`src/rtl/axi4_lite_read_master_engine.sv`:
```
// AXI4-Lite read-master engine: command queue, AR issue FSM with per-command
// ARVALID delay, outstanding tracking, RREADY policy, response port and
// ARREADY/RVALID wait-timeout monitors.
module axi4_lite_read_master_engine #(
    parameter int ADDRESS_WIDTH     = 32,
    parameter int DATA_WIDTH        = 32,
    parameter int DELAY_WIDTH       = 5,
    parameter int CMD_DEPTH         = 4,
    parameter int MAX_OUTSTANDING   = 4,
    parameter int DEFAULT_READY     = 0,
    parameter int MAX_DELAY_ARREADY = 16,
    parameter int MAX_DELAY_RVALID  = 16
) (
    input  logic                                   aclk,
    input  logic                                   aresetn,
    input  logic                                   cmd_valid,
    output logic                                   cmd_ready,
    input  logic [ADDRESS_WIDTH-1:0]               cmd_addr,
    input  logic [2:0]                             cmd_prot,
    input  logic [DELAY_WIDTH-1:0]                 cmd_arvalid_delay,
    input  logic [DELAY_WIDTH-1:0]                 cmd_rready_delay,
    input  logic                                   cfg_blocking,
    input  logic [ADDRESS_WIDTH-1:0]               cfg_min_addr,
    input  logic [ADDRESS_WIDTH-1:0]               cfg_max_addr,
    input  logic                                   tmo_clear,
    output logic [ADDRESS_WIDTH-1:0]               araddr,
    output logic [2:0]                             arprot,
    output logic                                   arvalid,
    input  logic                                   arready,
    input  logic [DATA_WIDTH-1:0]                  rdata,
    input  logic [1:0]                             rresp,
    input  logic                                   rvalid,
    output logic                                   rready,
    output logic                                   rsp_valid,
    output logic [DATA_WIDTH-1:0]                  rsp_data,
    output logic [1:0]                             rsp_resp,
    output logic                                   rsp_err,
    output logic                                   addr_err,
    output logic [$clog2(MAX_OUTSTANDING+1)-1:0]   outstanding,
    output logic                                   arready_timeout,
    output logic                                   rvalid_timeout
);
    localparam int QAW = $clog2(CMD_DEPTH);
    localparam int QCW = $clog2(CMD_DEPTH + 1);
    localparam int OW  = $clog2(MAX_OUTSTANDING + 1);
    localparam int DIW = (MAX_OUTSTANDING > 1) ? $clog2(MAX_OUTSTANDING) : 1;
    localparam int ATW = $clog2(MAX_DELAY_ARREADY + 1);
    localparam int RTW = $clog2(MAX_DELAY_RVALID + 1);

    localparam logic [QCW-1:0]         Q_FULL = QCW'(CMD_DEPTH);
    localparam logic [OW-1:0]          O_MAX  = OW'(MAX_OUTSTANDING);
    localparam logic [DIW-1:0]         D_LAST = DIW'(MAX_OUTSTANDING - 1);
    localparam logic [ATW-1:0]         AT_MAX = ATW'(MAX_DELAY_ARREADY);
    localparam logic [ATW-1:0]         AT_SET = ATW'(MAX_DELAY_ARREADY - 1);
    localparam logic [RTW-1:0]         RT_MAX = RTW'(MAX_DELAY_RVALID);
    localparam logic [RTW-1:0]         RT_SET = RTW'(MAX_DELAY_RVALID - 1);
    localparam logic [DELAY_WIDTH-1:0] DLY_ONE = DELAY_WIDTH'(1);

    typedef enum logic [1:0] {S_IDLE, S_DELAY, S_ADDR} state_t;

    // command queue
    logic [ADDRESS_WIDTH-1:0] q_addr [CMD_DEPTH];
    logic [2:0]               q_prot [CMD_DEPTH];
    logic [DELAY_WIDTH-1:0]   q_ard  [CMD_DEPTH];
    logic [DELAY_WIDTH-1:0]   q_rrd  [CMD_DEPTH];
    logic [QAW-1:0]           q_wp, q_rp;
    logic [QCW-1:0]           q_cnt, q_cnt_nxt;

    // outstanding-read RREADY delay FIFO, occupancy == outstanding
    logic [DELAY_WIDTH-1:0]   d_fifo [MAX_OUTSTANDING];
    logic [DIW-1:0]           d_wp, d_rp;

    state_t                   state;
    logic [DELAY_WIDTH-1:0]   dcnt, cur_rrd, r_cnt;
    logic                     r_wait;
    logic [ATW-1:0]           at_cnt;
    logic [RTW-1:0]           rt_cnt;
    logic                     push, pop, issue_ok, out_of_range, ar_hs, r_hs;

    // handshake, issue and queue-occupancy decode
    always_comb begin
        push         = cmd_valid && cmd_ready;
        issue_ok     = cfg_blocking ? (outstanding == '0) : (outstanding < O_MAX);
        pop          = (state == S_IDLE) && (q_cnt != '0) && issue_ok;
        out_of_range = (q_addr[q_rp] < cfg_min_addr) || (q_addr[q_rp] > cfg_max_addr);
        ar_hs        = arvalid && arready;
        // a beat with nothing outstanding is never accepted, even if rready idles high
        r_hs         = rvalid && rready && (outstanding != '0);
        q_cnt_nxt    = q_cnt;
        if (push && !pop) q_cnt_nxt = q_cnt + QCW'(1);
        if (pop && !push) q_cnt_nxt = q_cnt - QCW'(1);
    end

    // queue storage writes (no reset needed, guarded by pointers)
    always_ff @(posedge aclk) begin
        if (push) begin
            q_addr[q_wp] <= cmd_addr;
            q_prot[q_wp] <= cmd_prot;
            q_ard[q_wp]  <= cmd_arvalid_delay;
            q_rrd[q_wp]  <= cmd_rready_delay;
        end
    end

    // queue pointers, count and registered cmd_ready
    always_ff @(posedge aclk) begin
        if (!aresetn) begin
            q_wp      <= '0;
            q_rp      <= '0;
            q_cnt     <= '0;
            cmd_ready <= 1'b0;
        end else begin
            if (push) q_wp <= q_wp + QAW'(1);
            if (pop)  q_rp <= q_rp + QAW'(1);
            q_cnt     <= q_cnt_nxt;
            cmd_ready <= (q_cnt_nxt != Q_FULL);
        end
    end

    // AR issue FSM: range check on pop, optional delay, hold AR until ready
    always_ff @(posedge aclk) begin
        if (!aresetn) begin
            state    <= S_IDLE;
            dcnt     <= '0;
            cur_rrd  <= '0;
            araddr   <= '0;
            arprot   <= '0;
            arvalid  <= 1'b0;
            addr_err <= 1'b0;
        end else begin
            addr_err <= 1'b0;
            case (state)
                S_IDLE: if (pop) begin
                    if (out_of_range) begin
                        addr_err <= 1'b1;
                    end else begin
                        araddr  <= q_addr[q_rp];
                        arprot  <= q_prot[q_rp];
                        cur_rrd <= q_rrd[q_rp];
                        if (q_ard[q_rp] == '0) begin
                            state   <= S_ADDR;
                            arvalid <= 1'b1;
                        end else begin
                            state <= S_DELAY;
                            dcnt  <= q_ard[q_rp];
                        end
                    end
                end
                S_DELAY: begin
                    if (dcnt == DLY_ONE) begin
                        state   <= S_ADDR;
                        arvalid <= 1'b1;
                    end else begin
                        dcnt <= dcnt - DLY_ONE;
                    end
                end
                S_ADDR: if (arready) begin
                    arvalid <= 1'b0;
                    state   <= S_IDLE;
                end
                default: state <= S_IDLE;
            endcase
        end
    end

    // outstanding count and per-read RREADY delay FIFO
    always_ff @(posedge aclk) begin
        if (!aresetn) begin
            d_wp        <= '0;
            d_rp        <= '0;
            outstanding <= '0;
        end else begin
            if (ar_hs) begin
                d_fifo[d_wp] <= cur_rrd;
                d_wp         <= (d_wp == D_LAST) ? '0 : d_wp + DIW'(1);
            end
            if (r_hs) d_rp <= (d_rp == D_LAST) ? '0 : d_rp + DIW'(1);
            if (ar_hs && !r_hs) outstanding <= outstanding + OW'(1);
            if (r_hs && !ar_hs) outstanding <= outstanding - OW'(1);
        end
    end

    // RREADY policy: idle-high, or raised D+1 cycles after RVALID is seen
    always_ff @(posedge aclk) begin
        if (!aresetn) begin
            rready <= 1'b0;
            r_wait <= 1'b0;
            r_cnt  <= '0;
        end else if (DEFAULT_READY != 0) begin
            rready <= 1'b1;
        end else if (r_hs) begin
            rready <= 1'b0;
            r_wait <= 1'b0;
        end else if (r_wait) begin
            if (r_cnt == DLY_ONE) begin
                rready <= 1'b1;
                r_wait <= 1'b0;
            end else begin
                r_cnt <= r_cnt - DLY_ONE;
            end
        end else if (!rready && rvalid && (outstanding != '0)) begin
            if (d_fifo[d_rp] == '0) begin
                rready <= 1'b1;
            end else begin
                r_wait <= 1'b1;
                r_cnt  <= d_fifo[d_rp];
            end
        end
    end

    // completion port: one-cycle pulse with registered beat
    always_ff @(posedge aclk) begin
        if (!aresetn) begin
            rsp_valid <= 1'b0;
            rsp_data  <= '0;
            rsp_resp  <= '0;
            rsp_err   <= 1'b0;
        end else begin
            rsp_valid <= r_hs;
            if (r_hs) begin
                rsp_data <= rdata;
                rsp_resp <= rresp;
                rsp_err  <= (rresp != 2'b00);
            end
        end
    end

    // wait-timeout monitors; a set in the same cycle as tmo_clear wins
    always_ff @(posedge aclk) begin
        if (!aresetn) begin
            at_cnt          <= '0;
            rt_cnt          <= '0;
            arready_timeout <= 1'b0;
            rvalid_timeout  <= 1'b0;
        end else begin
            if (arvalid && !arready) begin
                if (at_cnt != AT_MAX) at_cnt <= at_cnt + ATW'(1);
            end else begin
                at_cnt <= '0;
            end
            if ((outstanding != '0) && !rvalid) begin
                if (rt_cnt != RT_MAX) rt_cnt <= rt_cnt + RTW'(1);
            end else begin
                rt_cnt <= '0;
            end
            if (arvalid && !arready && (at_cnt == AT_SET)) arready_timeout <= 1'b1;
            else if (tmo_clear)                            arready_timeout <= 1'b0;
            if ((outstanding != '0) && !rvalid && (rt_cnt == RT_SET)) rvalid_timeout <= 1'b1;
            else if (tmo_clear)                                       rvalid_timeout <= 1'b0;
        end
    end
endmodule
```
`config.mk`:
```
export PLATFORM = asap7
export DESIGN_NAME = axi4_lite_read_master_engine
export DESIGN_NICKNAME = d
export VERILOG_FILES = /design/src/rtl/axi4_lite_read_master_engine.sv
export SDC_FILE = /design/constraint.sdc
export NUM_CORES = 1
export LEC_CHECK = 0
export ABC_AREA = 1
export BUFFER_PORTS_ARGS = -buffer_cell BUFx2_ASAP7_75t_R
export CELL_PAD_IN_SITES_DETAIL_PLACEMENT = 1
export CELL_PAD_IN_SITES_GLOBAL_PLACEMENT = 1
export CORE_MARGIN = 1.5
export CORE_UTILIZATION = 45
export CORNER = TC
export DETAILED_ROUTE_END_ITERATION = 8
export PLACE_DENSITY = 0.84
export SLEW_MARGIN = 20
export SYNTH_ARGS = -nofsm -noshare
export SYNTH_HDL_FRONTEND = slang
export SYNTH_SLANG_ARGS = --single-unit
export TNS_END_PERCENT = 20
```
`constraint.sdc`:
```
# times in ps, capacitances in fF
create_clock -name aclk -period 590 [get_ports aclk]
set_input_delay 88.5 -clock aclk [delete_from_list [all_inputs] [get_ports aclk]]
set_output_delay 88.5 -clock aclk [all_outputs]
set_load 3 [all_outputs]
```
# Word-level counts from Yosys, hierarchy flattened
# Memory sizes are Yosys's and may differ from the RTL's. A register that Yosys moved wholly into a read port is not among the register bits.
# Index checks and enable logic that the tools add are counted.
dict set report word_totals {
  ff_bits 111
  word_cells 168
  out_inout_bits 80
  ram_bits 200
  memories 5
}
dict set report classes {
  eq_ne 21
  magnitude_cmp 3
  bitwise 3
  reduce_logical 50
  n_mux 51
  addsub 12
}
# name words width read_ports rd_ports_with_merged_regs wr line_no
set memory_table {}
lappend memory_table {q_addr 4 32 1 1 1 62} ;# logic [ADDRESS_WIDTH-1:0] q_addr [CMD_DEPTH];
lappend memory_table {d_fifo 4 5 1 1 1 70} ;# logic [DELAY_WIDTH-1:0] d_fifo [MAX_OUTSTANDING];
lappend memory_table {q_ard 4 5 1 1 1 64} ;# logic [DELAY_WIDTH-1:0] q_ard [CMD_DEPTH];
lappend memory_table {q_rrd 4 5 1 1 1 65} ;# logic [DELAY_WIDTH-1:0] q_rrd [CMD_DEPTH];
lappend memory_table {q_prot 4 3 1 1 1 63} ;# logic [2:0] q_prot [CMD_DEPTH];
# operator n
set op_table {}
lappend op_table {{$mux 5} 8}
lappend op_table {{$gt 32x32->1} 1}
lappend op_table {{$lt 32x32->1} 1}
lappend op_table {{$mux 2} 13}
lappend op_table {{$mux 1} 23}
lappend op_table {{$logic_and 1x1->1} 16}
lappend op_table {{$ne 2x2->1 const B} 8}
lappend op_table {{$reduce_bool 2->1} 7}
lappend op_table {{$mux 3} 4}
lappend op_table {{$add 5x1->5 const B} 2}
lappend op_table {{$eq 5x1->1 const B} 2}
lappend op_table {{$eq 5x4->1 const B} 2}
lappend op_table {{$logic_not 5->1} 2}
lappend op_table {{$ne 5x5->1 const B} 2}
lappend op_table {{$pmux 5 s2} 1}
lappend op_table {{$sub 5x1->5 const B} 2}
lappend op_table {{$logic_not 1->1} 9}
lappend op_table {{$reduce_and 3->1} 3}
lappend op_table {{$reduce_bool 3->1} 3}
lappend op_table {{$add 2x1->2 const B} 4}
lappend op_table {{$reduce_and 4->1} 2}
lappend op_table {{$add 3x1->3 const B} 2}
lappend op_table {{$eq 2x2->1 const B} 3}
lappend op_table {{$pmux 2 s3} 1}
lappend op_table {{other kinds (14)} 19}

# Logic depth before layout (Yosys ltp)
dict set report depth {
  ltp_word 8
  depth_mapped 21
  mapped_depth_nobuf 18
}

# Least setup slack after synthesis
# Ideal clock, no wire load.
dict set report synth_path {
  kind {reg2reg}
  start {register with a tool-made name}
  end {register araddr[15] (read register of q_addr)}
  setup_ps 21.5
  path_stages_with_launch 20
  n_path_buf 4
  arrival_time_ps 431.0
  path_slack_ps 137.6
  required_time_ps 568.5
  period_less_slack_ps 452.4
  path_cell_list {DFFHQNx1 > BUFx12f > BUFx12f > NOR2x1 > OAI21x1 > NAND2x1 > XNOR2x2 > NAND2x1 > NOR2x1 > INVx1 > NOR2x1 > NAND2x1 > INVx2 > NAND2x2 > INVx2 > OAI21x1 > BUFx4f > BUFx4f > OAI21x1 > AOI21x1}
}
# item line_no
set synth_rtl {}
lappend synth_rtl {{end, declared} 26} ;# output logic [ADDRESS_WIDTH-1:0] araddr,

==> results.cfg <==
[outcome]
status = finished, final reports clean

[grt]
grt_pass1_wl_um = 9620
globalRouteTotalUtil_pct = 9.91
grtUsagem2_pct = 23.2
use_m4_pct = 2.51
grt-ovfl-total = 0
busiest_layer = M2
grtUsagem3_pct = 20.4
grt_pass1_vias = 18207
grt_max_degree = 91

[route]
vias = 18661
first_pass_iters = 4
viasPerCell = 7.25
drtIter0Drc = 325
wl_um = 6220
drc = 0
avgRoutedWirePerCell_um = 2.41
postRouteAntennaNets = 0

[logic_synthesis]
synthSimpleGateAreaFrac_pct = 25.8
yosysUniqueCellTypes = 40
synthTopCellsByArea = DFFHQNx1, NOR2x1, AO21x1, OAI21x1, NAND2x1
syn_nets = 2369
synth_area_um2 = 267
synth_xor_area_share_pct = 1.38
synthCells = 2219
synth_compound_area_share_pct = 28.7
yosysWarningCount = 1
ys_ff_latch = 323
yosysSeqAreaShare_pct = 35.3
synth_comb_area_leader = compound AO/OA/AOI/OAI gates
async_flop_share_pct = 0
yosys.area.top_type = DFFHQNx1
ys_top_cells_by_count = NOR2x1, DFFHQNx1, AO21x1
yosysMostFrequentCell = NOR2x1
synth_adder_area_share_pct = 0.0492
synth_top_area_share_pct = 35.3
ys.flop_type = DFFHQNx1
synth_area_per_cell_um2 = 0.120

[worst_setup_path]
path_max_fanout = 39
cp_slowest_cell = DFFHQNx3
crit_arrival_ps = 649
crit_chain = BUFx12f > BUFx10 > OAI21x1 > NOR2x1 > NOR2x1 > XOR2x2 > NAND2x1 > NOR3x1 > NAND2x2 > NOR2x2 > NAND2x2 > INVx2 > OAI21x1 > BUFx12 > AOI21x1 > NAND2x1 > AOI21x1
crit_buf_inv = 4
crit_family = simple AND/OR/NAND/NOR gates
crit_required_ps = 666
slowest_delay_ps = 85
startpoint_type = flop
path_class = reg -> reg
cp-end-kind = flop

[sta]
final.min_clock_period_ps = 573
final-hold-violation-count = 0
setup_viol = 0
rsz0062_at_grt = no
fin_ws_ps = 17.3
slew_viol_final = 0
relSlewSlack_pct = 37.2
tightest_slew_ps = 201
skew_ps = 10.2
fmax_mhz = 1750
final.setup.tns_ps = 0
min_period_over_period_pct = 97.1

[hold_path]
hold_path_startpoint = rdata[4]
hold_class = in -> reg

[clock_tree]
clockRootBuffer = BUFx8
clkTransAtPathRegs_ps = 17
cts_tree = built
cts_hold_buf = 0
cts_made_buffers = 20
clk_path_buf_depth = 3
htreeDepth = 1
post_cts.repair.setup_buffers = 0
clkLatencyLatePin_ps = 93
cts_resized = 0
cts.sinks = 323

[die]
die_h_um = 27.3
rows = 89
start_util_pct = 45.6
io_pins = 230
core_area_um2 = 584
die_area_um2 = 747
die_w_um = 27.3

[final_layout]
fillers = 3972
synthToLayoutAreaGrowth_pct = 8.52
drive_above_1_share_pct = 17.9
multi_input_area_um2 = 149
antenna_cells = 0
finalNetCount = 2533
design_area_um2 = 289
regArea_um2 = 94.2

[place]
placed_cell_area_um2 = 281
port_buffers = 229
pre_cts_slack_ps = 27.8
dpl.hpwl_um = 4700
gp_congestion = 0.567

[power]
peakVddDrop_v = 0.00404
power.density_nw_per_um2 = 13000
leakagePower_nw = 241

[flow_run]
max_cap_violations = 0
[power breakdown]
part	internal (mW)	switching, mW
Clock	0.265	0.235
Sequential	1.05	0.187
Combinational	0.804	1.22
Total	2.12	1.64
[registers in the layout, summed over array words and instances, names as in the netlist, 3 cells and up, named ones only]
register,cells
r_cnt,5
rsp_data,32
outstanding,3
d_fifo,20
q_prot,12
q_rrd,20
q_ard,20
q_cnt,3
dcnt,5
arprot,3
cur_rrd,5
rt_cnt,5
araddr,32
at_cnt,5
q_addr,128
[stage by stage]
step           power [mW]  util [%]  instances  hold slack [ps]
3_3_place_gp         3.24      48.1       2539             52.6
5_1_grt              3.91      49.5       2574             10.6
2_1_floorplan        3.09         -       2219             51.4
3_5_place_dp         3.29      48.1       2539             56.7
6_report             3.77      49.5       2574             14.5
4_1_cts              3.78      49.5       2574             10.6
[layout make-up]
| cell class | instances | share of cell area, % |
|---|---|---|
| clock inverter | 5 | 0.232 |
| multi-input combinational | 1505 | 51.6 |
| clock buffer | 30 | 2.57 |
| timing repair buffer | 255 | 6.92 |
| sequential | 323 | 32.6 |
| inverter | 278 | 4.29 |
| tap | 178 | 1.79 |
[cell families after synthesis]
| kind of cell | count (synthesis) |
|---|---|
| compound gates | 725 |
| xor+xnor | 23 |
| fa+ha+maj | 1 |
| buf+inv | 391 |
| flops | 323 |
| simple gates | 756 |
[metal layers]
layer | vias to the layer above | routed length [µm] | share of wire, %
M1 | 7485 | - | -
M2 | 10292 | 2490 | 40
M3 | 764 | 2960 | 48
M4 | 118 | 593 | 9.5
M5 | 2 | 175 | 2.8
M6 | 0 | 0 | 0
M7 | - | 0 | 0
[path summary, 6_finish.rpt]
check	end	slack [ps]	cells past startpoint
worst max-delay path	dcnt[2]$_SDFFE_PN0P_	17	17
worst min-delay path	rsp_data[4]$_SDFFE_PN0P_	15	2
worst max register to register	dcnt[2]$_SDFFE_PN0P_	17	17
worst min register to register	arvalid$_SDFFE_PN0P_	56	1
[placed cells by master (no fill, tap or decap), types with 5 or more instances in the layout]
master / instances
NOR2x1: 379
DFFHQNx1: 321
AO21x1: 296
INVx1: 271
BUFx2: 233
NAND2x1: 214
OAI21x1: 205
AOI21x1: 147
AND3x1: 39
OR2x2: 38
AO22x1: 36
AND2x2: 28
OA21x2: 22
XOR2x2: 19
BUFx16f: 18
NAND3x1: 16
OR3x1: 15
BUFx3: 14
NOR3x1: 10
NOR2x2: 7
BUFx10: 6
BUFx6f: 6
NAND2x2: 5
INVx2: 5
Note: power is estimated with default switching activity, not from simulation.
